**src/rtl/adder_20_pkg.sv**
```systemverilog
// Shared widths and types for the registered 3-bit ripple adder.
//   OPW       : operand width (A, B)
//   SUMW      : sum width (A + B + cin, carry-out as MSB)
//   operand_t : one operand
//   sum_t     : one registered sum
package adder_20_pkg;

  localparam int unsigned OPW  = 3;
  localparam int unsigned SUMW = 4;

  typedef logic [OPW-1:0]  operand_t;
  typedef logic [SUMW-1:0] sum_t;

endpackage : adder_20_pkg

```
**src/rtl/adder_20_full_adder.sv**
```systemverilog
// One-bit full adder cell used to build the ripple chain.
//   a, b : addend bits
//   ci   : carry in
//   s    : sum bit
//   co   : carry out
module full_adder (
  input  logic a,
  input  logic b,
  input  logic ci,
  output logic s,
  output logic co
);

  logic half_sum;

  assign half_sum = a ^ b;
  assign s        = half_sum ^ ci;
  assign co       = (a & b) | (ci & half_sum);

endmodule : full_adder

```
**src/rtl/adder_20.sv**
```systemverilog
// Registered 3-bit adder: S = A + B + cin, one result per valid input, 1-cycle latency.
//   clk, rst_n     : clock, asynchronous active-low reset
//   in_valid       : qualifies pi6..pi0 this cycle
//   pi6..pi4       : operand A (pi6 = MSB)
//   pi3..pi1       : operand B (pi3 = MSB)
//   pi0            : carry in
//   po3..po0       : registered sum (po3 = MSB, the final carry)
//   out_valid      : sum register was loaded on the last edge
module adder_20
  import adder_20_pkg::*;
(
  input  logic clk,
  input  logic rst_n,
  input  logic in_valid,
  input  logic pi6,
  input  logic pi5,
  input  logic pi4,
  input  logic pi3,
  input  logic pi2,
  input  logic pi1,
  input  logic pi0,
  output logic po3,
  output logic po2,
  output logic po1,
  output logic po0,
  output logic out_valid
);

  operand_t       op_a;
  operand_t       op_b;
  operand_t       bit_sum;
  logic [OPW:0]   carry;
  sum_t           sum_next;
  sum_t           sum_q;
  logic           valid_q;

  assign op_a     = {pi6, pi5, pi4};
  assign op_b     = {pi3, pi2, pi1};
  assign carry[0] = pi0;

  // Ripple chain: carry out of each cell feeds the next, last carry becomes S[3].
  for (genvar i = 0; i < OPW; i++) begin : g_ripple
    full_adder u_fa (
      .a  (op_a[i]),
      .b  (op_b[i]),
      .ci (carry[i]),
      .s  (bit_sum[i]),
      .co (carry[i+1])
    );
  end

  assign sum_next = {carry[OPW], bit_sum};

  // Sum holds unless a valid input arrives; the flag tracks whether it just loaded.
  always_ff @(posedge clk or negedge rst_n) begin
    if (!rst_n) begin
      sum_q   <= '0;
      valid_q <= 1'b0;
    end else begin
      valid_q <= in_valid;
      if (in_valid) begin
        sum_q <= sum_next;
      end
    end
  end

  assign {po3, po2, po1, po0} = sum_q;
  assign out_valid            = valid_q;

endmodule : adder_20

```
**config.mk**
```make
export PLATFORM = ihp-sg13g2
export DESIGN_NAME = adder_20
export DESIGN_NICKNAME = d
export VERILOG_FILES = /design/src/rtl/adder_20_pkg.sv /design/src/rtl/adder_20_full_adder.sv /design/src/rtl/adder_20.sv
export SDC_FILE = /design/constraint.sdc
export NUM_CORES = 1
export LEC_CHECK = 0
export ABC_AREA = 1
export BUFFER_PORTS_ARGS = -buffer_cell sg13g2_buf_1
export CORE_AREA = 20 20 83 86
export DETAILED_ROUTE_END_ITERATION = 10
export DIE_AREA = 0 0 103 106
export PLACE_DENSITY = 0.3
export RECOVER_POWER = 100
export SETUP_SLACK_MARGIN = 0.3
export SLEW_MARGIN = 25
export SYNTH_ARGS = -nofsm -noshare
export SYNTH_HDL_FRONTEND = slang
export SYNTH_SLANG_ARGS = --single-unit
```
**constraint.sdc**
```tcl
create_clock -name clk -period 1.4 [get_ports clk]
set_input_delay 0.07 -clock clk [delete_from_list [all_inputs] [get_ports clk]]
set_output_delay 0.07 -clock clk [all_outputs]
set_load 0.01 [all_outputs]
```
# After elaboration in Yosys (flattened, before gate mapping)
# Cells that the tools add are included.
[word_totals] reg_bits=5 out_inout_bits=5 word_cells=17
[classes] bitwise=15
[ops] cell="$and 1x1->1" count=6
[ops] cell="$xor 1x1->1" count=6
[ops] cell="$or 1x1->1" count=3

# Logic depth before layout (Yosys ltp)
# Gate-level depths: netlist of the first run.
[depth] depth_word=7 depth_mapped=7 mapped_depth_nobuf=7

# Hierarchy
# Synthesis of the first run repeated with hierarchy kept, for this count alone.
[hier_totals] hier_cells=51 hier_area_um2=638.7
[by_module_without_submodules] module="adder_20" n_inst=1 cells_per_inst=18 area_per_inst_um2=372.0 seq_area_each_um2=244.9
[by_module_without_submodules] module="full_adder" n_inst=3 cells_per_inst=11 area_per_inst_um2=88.9 seq_area_each_um2=0.0

# Worst setup path after synthesis of the first run
# OpenSTA, ideal clock, no wires.
[synth_path] path_kind="input to register" startpoint="in pi0" endpoint="reg sum_q[2]" t_arrival_ps=458 required_ps=1281 path_slack_ps=823 stages=7 cell_sequence="inv_2 > o21ai_1 > nand2_2 > nand2_2 > nand2_2 > nand3_1 > nand2_1"
[synth_via] elab_chain_len=5
[synth_lines] element="from (decl)" line_no="adder_20.sv:21" text="input logic pi0,"
[synth_lines] element="$and 1x1->1" line_no="adder_20_full_adder.sv:18" text="assign co = (a & b) | (ci & half_sum);"
[synth_lines] element="$or 1x1->1" line_no="adder_20_full_adder.sv:18"
[synth_lines] element="$and 1x1->1" line_no="adder_20_full_adder.sv:18"
[synth_lines] element="$or 1x1->1" line_no="adder_20_full_adder.sv:18"
[synth_lines] element="$xor 1x1->1" line_no="adder_20_full_adder.sv:17" text="assign s = half_sum ^ ci;"
[synth_lines] element="to (signal assigned)" line_no="adder_20.sv:62" text="sum_q <= sum_next;"
[synth_lines] element="to (decl)" line_no="adder_20.sv:34" text="sum_t sum_q;"
# No other way between the ends.
# A chain may end at the register's enable or synchronous reset.

# Final worst setup path of the first run
[layout_path] startpoint="in pi4" endpoint="reg sum_q[2]"
[layout_via] elab_chain_len=6
[layout_lines] element="from (decl)" line_no="adder_20.sv:17" text="input logic pi4,"
[layout_lines] element="$xor 1x1->1" line_no="adder_20_full_adder.sv:16" text="assign half_sum = a ^ b;"
[layout_lines] element="$and 1x1->1" line_no="adder_20_full_adder.sv:18"
[layout_lines] element="$or 1x1->1 *" line_no="adder_20_full_adder.sv:18"
[layout_lines] element="$and 1x1->1 *" line_no="adder_20_full_adder.sv:18"
[layout_lines] element="$or 1x1->1 *" line_no="adder_20_full_adder.sv:18"
[layout_lines] element="$xor 1x1->1 *" line_no="adder_20_full_adder.sv:17"
# Every way passes the cells marked *; elsewhere a longest branch is shown, timed or not.

==> summary.md, run 1 <==
| Metric | Value |
|---|---|
| First-pass GRT wire length | `1.47 mm` |
| Util after Layout | `16.2%` |
| Mapped Nets | `41` |
| Metal4 Resource Use GR | `0%` |
| Boundary Pins | `15` |
| Die footprint | `10,900 um^2` |
| Pin count of the biggest net entering global routing | `8` |
| Share of cells above drive strength 1 | `10.2%` |
| Period utilisation layout | `40.7%` |
| Yosys cell types | `14` |
| Initial antenna violation count | `0` |
| Status | `complete, no violations` |
| Mapped cell area | `488 um^2` |
| Min Hold Slack | `0.0863 ns` |
| Maximum clock path buffer count | `2` |
| DR iter-0 viols | `12` |
| Clk Latency, worst-skew pair | `0.14 ns` |
| Well Taps | `0` |
| ANT nets after route | `0` |
| Register area share after synthesis | `50.2%` |
| Pleak | `0.196 uW` |
| Max-fanout violation count | `0` |
| Worst relative slew slack | `93.7%` |
| Synth Instances | `31` |
| Commonest non-fill, non-tap cell in the layout | `buf_1` |
| Worst EP arrival | `0.60 ns` |
| Total Nets Final | `60` |
| Die X-Extent | `103 um` |
| H-tree Lvls | `1` |
| VDD IR max | `0.535 mV` |
| Seq cells post-synth | `5` |
| Pwr dens | `565 nW/um^2` |
| Filler cells | `296` |
| Sequential cell area | `245 um^2` |
| CP Launch Type | `input pin` |
| Most frequent cells in the layout | `buf_1, nand2_1, dfrbpq_1` |
| Post-CTS Hold Buffers | `0` |
| Pre-antenna DRT Iters | `2` |
| TritonCTS buffer count | `3` |
| Gpl congestion | `0.487` |
| Root buffer cell | `buf_2` |
| Number of remaining DRC errors | `0` |
| Crit. End Element | `flip-flop` |
| RSZ-0062 raised after global routing | `false` |
| Setup Fix Bufs, Post-CTS | `0` |
| Site Rows | `16` |
| Slew @ Worst Pin | `0.159 ns` |
| PostCTS Resize Cnt | `0` |
| Clk sinks | `5` |
| Port Buffer Count | `14` |
| Grt total ovfl | `0` |
| Post-route setup TNS | `0 ns` |
| Global routing usage on Metal2 | `3.26%` |
| Metal3 Use GR | `2.50%` |
| Busiest layer in global routing | `Metal2` |
| Vias in the first global route | `262` |
| Syn-to-layout area delta | `25.3%` |
| Detailed Place HPWL | `877 um` |
| Die Y | `106 um` |
| Area of the multi-input gates | `209 um^2` |
| Fmax | `1750 MHz` |
| CP Data Required Time | `1.43 ns` |
| Routed WL per cell | `20.2 um` |
| Via density per instance | `4.96` |
| Final Max Tran Viols | `0` |
| Starting density of the core | `12.9%` |
| Syn Area/Cell | `15.7 um^2` |
| Crit path max fanout | `2` |
| Hold/Removal Path Class | `in -> reg` |
| ANT cells | `0` |
| GRT Overall Usage | `1.42%` |
| Crit path kind | `in -> reg` |
| Max cap viols | `0` |
| Yosys warning count | `1` |
| CORE AREA | `3770 um^2` |
| CTS tree | `done` |
| Skew final | `0 ns` |
| Tmin final | `0.570 ns` |
| Final setup fails | `0` |
| CTS clk-pin slew, worst paths | `0.04 ns` |
| Vias | `243` |
| Fin. Hold Viols | `0` |
| Total Wirelength | `989 um` |
registers in the layout, summed over array words and instances (netlist names):
signal / count
sum_q: 4
out_valid: 1
critical path: stages:
cell and delay [ns]:
buf_1 0.06, nor2_1 0.04, o21ai_1 0.15, nand2_2 0.08, nand2_1 0.04, nand2_1 0.07
nand3_1 0.05, nand2_1 0.04
synthesized netlist by cell type:
cell type  number  share of area (%)
inv_1           3                3.3
nor2_2          1                2.2
o21ai_1         1                1.9
dfrbpq_1        5                 50
nand3_1         2                3.7
nor2_1          2                3.0
nand2b_1        1                1.9
nand2_1         4                5.9
inv_2           1                1.5
xor2_1          2                5.9
a21oi_1         3                5.6
nand2_2         3                6.7
xnor2_1         2                5.9
a22oi_1         1                2.2
path summary, 6_finish.rpt:
kind                             end  slack (ns)  startpoint  cells after the start
min in group asynchronous   sum_q[2]        0.19       rst_n                      1
max reg2reg                 sum_q[3]        0.99    sum_q[3]                      2
max in group asynchronous   sum_q[0]        1.18       rst_n                      1
max                         sum_q[2]        0.83         pi4                      8
min reg2reg                 sum_q[2]        0.29    sum_q[2]                      2
min                        out_valid        0.09    in_valid                      1
metrics by stage:
stage	total power, uW	std cells	instance area (um^2)	setup WS (ns)
final	345	49	611	0.830
after global routing	362	49	611	0.777
after CTS	353	49	622	0.836
after detailed placement	271	45	590	0.677
after global placement	272	45	590	0.668
after floorplan	246	31	488	0.823
cell families (layout without fill, tap and decap cells):
family / count (synthesis) / count (layout) / synth area share [%]
compound gates: 5 / 5 / 9.66
simple gates: 13 / 13 / 23.4
buf+inv: 4 / 22 / 4.83
xor+xnor: 4 / 4 / 11.9
flops: 5 / 5 / 50.2
per-layer routing:
| metal | vias up | wire length, um |
|---|---|---|
| Metal1 | 137 | - |
| Metal2 | 106 | 448 |
| Metal3 | 0 | 540 |
| Metal4 | 0 | 0 |
| Metal5 | - | 0 |
power by group:
part,total [uW],switching (uW),internal (uW)
clock network,80.6,36.2,44.1
logic,50.2,28.1,22.1
registers,215,4.44,210
cell type report:
class	count	share of cell area [%]
flip-flops and latches	5	40.1
clock inverters	1	0.890
repair buffers	14	16.6
multi-input cells	22	34.1
inverters	4	3.86
clock buffers	3	4.45
No activity file was read; power rests on OpenSTA's default activity.
==> run 2: changes to the inputs <==
==> constraint.sdc (replaced) <==
create_clock -name clk -period 0.8 [get_ports clk]
set_input_delay 0.04 -clock clk [delete_from_list [all_inputs] [get_ports clk]]
set_output_delay 0.04 -clock clk [all_outputs]
set_load 0.01 [all_outputs]
==> summary.md, run 2 (synthesis results as in run 1) <==
| Metric | Value |
|---|---|
| Status | `complete, no violations` |
| Most frequent cells in the layout | `buf_1, nand2_1, inv_1, dfrbpq_1` |
| ANT cells | `0 (unchanged)` |
| Slowest stage delay, CP | `0.14 ns (about the same)` |
| ANT nets after route | `0 (unchanged)` |
| Top Family by Delay on Critical Path | `simple AND/OR/NAND/NOR gates` |
| Number of remaining DRC errors | `0 (unchanged)` |
| Pre-antenna DRT Iters | `4 (+2)` |
| Worst path cell trace | `buf_1 > nor2_1 > o21ai_1 > nand2_2 > nand2_1 > nand2_1 > nand3_1 > nand2_1` |
| Via density per instance | `4.96 (about the same)` |
| Worst path slowest cell | `o21ai_1` |
| Global routing usage on Metal2 | `3.31% (+0.046 points)` |
| Filler cells | `293 (-1.0%)` |
| Boundary Pins | `15 (unchanged)` |
| Crit-path most repeated cell | `nand2_1` |
| Port Buffer Count | `14 (unchanged)` |
| Pleak | `0.192 uW (-2.0%)` |
| Fmax | `1830 MHz` |
| Clk Latency, worst-skew pair | `0.14 ns (about the same)` |
| Period utilisation layout | `68.2%` |
| Final Max Tran Viols | `0 (unchanged)` |
| H-tree Lvls | `1 (unchanged)` |
| Root buffer cell | `buf_2` |
| Die X-Extent | `103 um (unchanged)` |
| Hold/Removal Path Class | `in -> reg` |
| Well Taps | `0 (unchanged)` |
| Post-route setup TNS | `0 ns (unchanged)` |
| Detailed Place HPWL | `890 um (+1.5%)` |
| CP bufs+invs | `1 (unchanged)` |
| Metal3 Use GR | `3.06% (+0.56 points)` |
| TritonCTS buffer count | `3 (unchanged)` |
| Skew final | `0 ns (unchanged)` |
| Fin. Hold Viols | `0 (unchanged)` |
| Die Y | `106 um (unchanged)` |
| Total power | `622 uW (+80%)` |
| Fin cells | `53 (+8.2%)` |
| Site Rows | `16 (unchanged)` |
| CP Launch Type | `input pin` |
| Worst relative slew slack | `94.1% (+0.50 points)` |
| Max cap viols | `0 (unchanged)` |
| Crit path max fanout | `2 (unchanged)` |
| Syn-to-layout area delta | `40.5%` |
| Vias in the first global route | `308 (+18%)` |
| Tmin final | `0.546 ns` |
| Clk sinks | `5 (unchanged)` |
| Total Nets Final | `64 (+6.7%)` |
| GRT Overall Usage | `1.59% (+0.17 points)` |
| Min Hold Slack | `0.0609 ns (-0.0254 ns)` |
| Gpl congestion | `0.494 (+1.4%)` |
| Total Wirelength | `1.09 mm (+9.9%)` |
| Final setup fails | `0 (unchanged)` |
| Crit. End Element | `flip-flop` |
| Grt total ovfl | `0 (unchanged)` |
| CORE AREA | `3770 um^2 (unchanged)` |
| Starting density of the core | `12.9% (unchanged)` |
| Maximum clock path buffer count | `2 (unchanged)` |
| Initial antenna violation count | `0 (unchanged)` |
| Vias | `263 (+8.2%)` |
| CTS tree | `done` |
| Max-fanout violation count | `0 (unchanged)` |
| Max FFs per register | `4 (unchanged)` |
| First-pass GRT wire length | `1.80 mm (+23%)` |
| Crit path kind | `in -> reg` |
| Metal4 Resource Use GR | `0% (unchanged)` |
| Share of cells above drive strength 1 | `15.1% (+4.9 points)` |
| Cell count after placement | `45 (unchanged)` |
| Routed WL per cell | `20.5 um (+1.6%)` |
| Largest reg by FF count | `sum_q` |
| CP Data Required Time | `0.83 ns (-0.60 ns)` |
| Pwr dens | `907 nW/um^2 (+61%)` |
| Commonest non-fill, non-tap cell in the layout | `buf_1` |
| CTS clk-pin slew, worst paths | `0.04 ns (about the same)` |
| RSZ-0062 raised after global routing | `true` |
| Worst EP arrival | `0.57 ns (-0.03 ns)` |
| Post-CTS Hold Buffers | `0 (unchanged)` |
| DR iter-0 viols | `11 (-1)` |
| Die footprint | `10,900 um^2 (unchanged)` |
| VDD IR max | `0.648 mV (+21%)` |
| Pin count of the biggest net entering global routing | `8 (unchanged)` |
| Busiest layer in global routing | `Metal2` |
| Slew @ Worst Pin | `0.147 ns (-0.0125 ns)` |
run 2: cell types whose count changed in the layout (fill, tap and decap cells not counted), sizes merged:
cell,previous run,this run
buf,17,21
run 2: timing repair:
item,4_1_cts,5_1_grt
setup buffers,4,0
endpoints found under the hold margin,0,0
gates resized for setup,6,4
pin swaps,3,6
endpoints found under the setup margin,3,6
run 2: metrics by stage:
step           setup WS [ns]  cell area [um^2]  utilization, %
3_3_place_gp          0.0593               601            15.9
3_5_place_dp          0.0615               601            15.9
2_1_floorplan          0.260               499               -
4_1_cts                0.303               711            18.8
5_1_grt                0.153               686            18.2
6_report               0.254               686            18.2
run 2: report_power, final:
part / internal [uW] / switching [uW] / total, uW
clock: 77.2 / 61.8 / 139
sequential: 370 / 7.90 / 378
combinational: 51.2 / 53.9 / 105
total: 498 / 124 / 622
run 2: final timing paths:
kind	start	endpoint	slack, ns	cells past startpoint
setup / recovery	pi4	sum_q[2]	0.25	8
hold / removal	in_valid	out_valid	0.06	1
setup reg to reg	sum_q[3]	sum_q[3]	0.39	2
hold reg to reg	sum_q[0]	sum_q[0]	0.30	2
max in group asynchronous	rst_n	sum_q[1]	0.61	1
min in group asynchronous	rst_n	sum_q[1]	0.17	1
run 2: cell type report:
class                   count  area [um^2]  area share (%)
flip-flops and latches      5          247            36.0
inverters                   4         34.5            5.03
clock buffers               3         27.2            3.97
clock inverters             1         5.44           0.794
repair buffers             18          163            23.8
multi-input cells          22          209            30.4
run 2: routing by layer:
| layer | share of wire (%) | wire length (um) |
|---|---|---|
| Metal2 | 41 | 448 |
| Metal3 | 58 | 631 |
| Metal4 | 0.64 | 7 |
| Metal5 | 0 | 0 |
run 2: worst register-to-register path, stage by stage, from the launching register on:
cell and delay [ns]:
dfrbpq_1 0.18, inv_1 0.03, a22oi_1 0.07
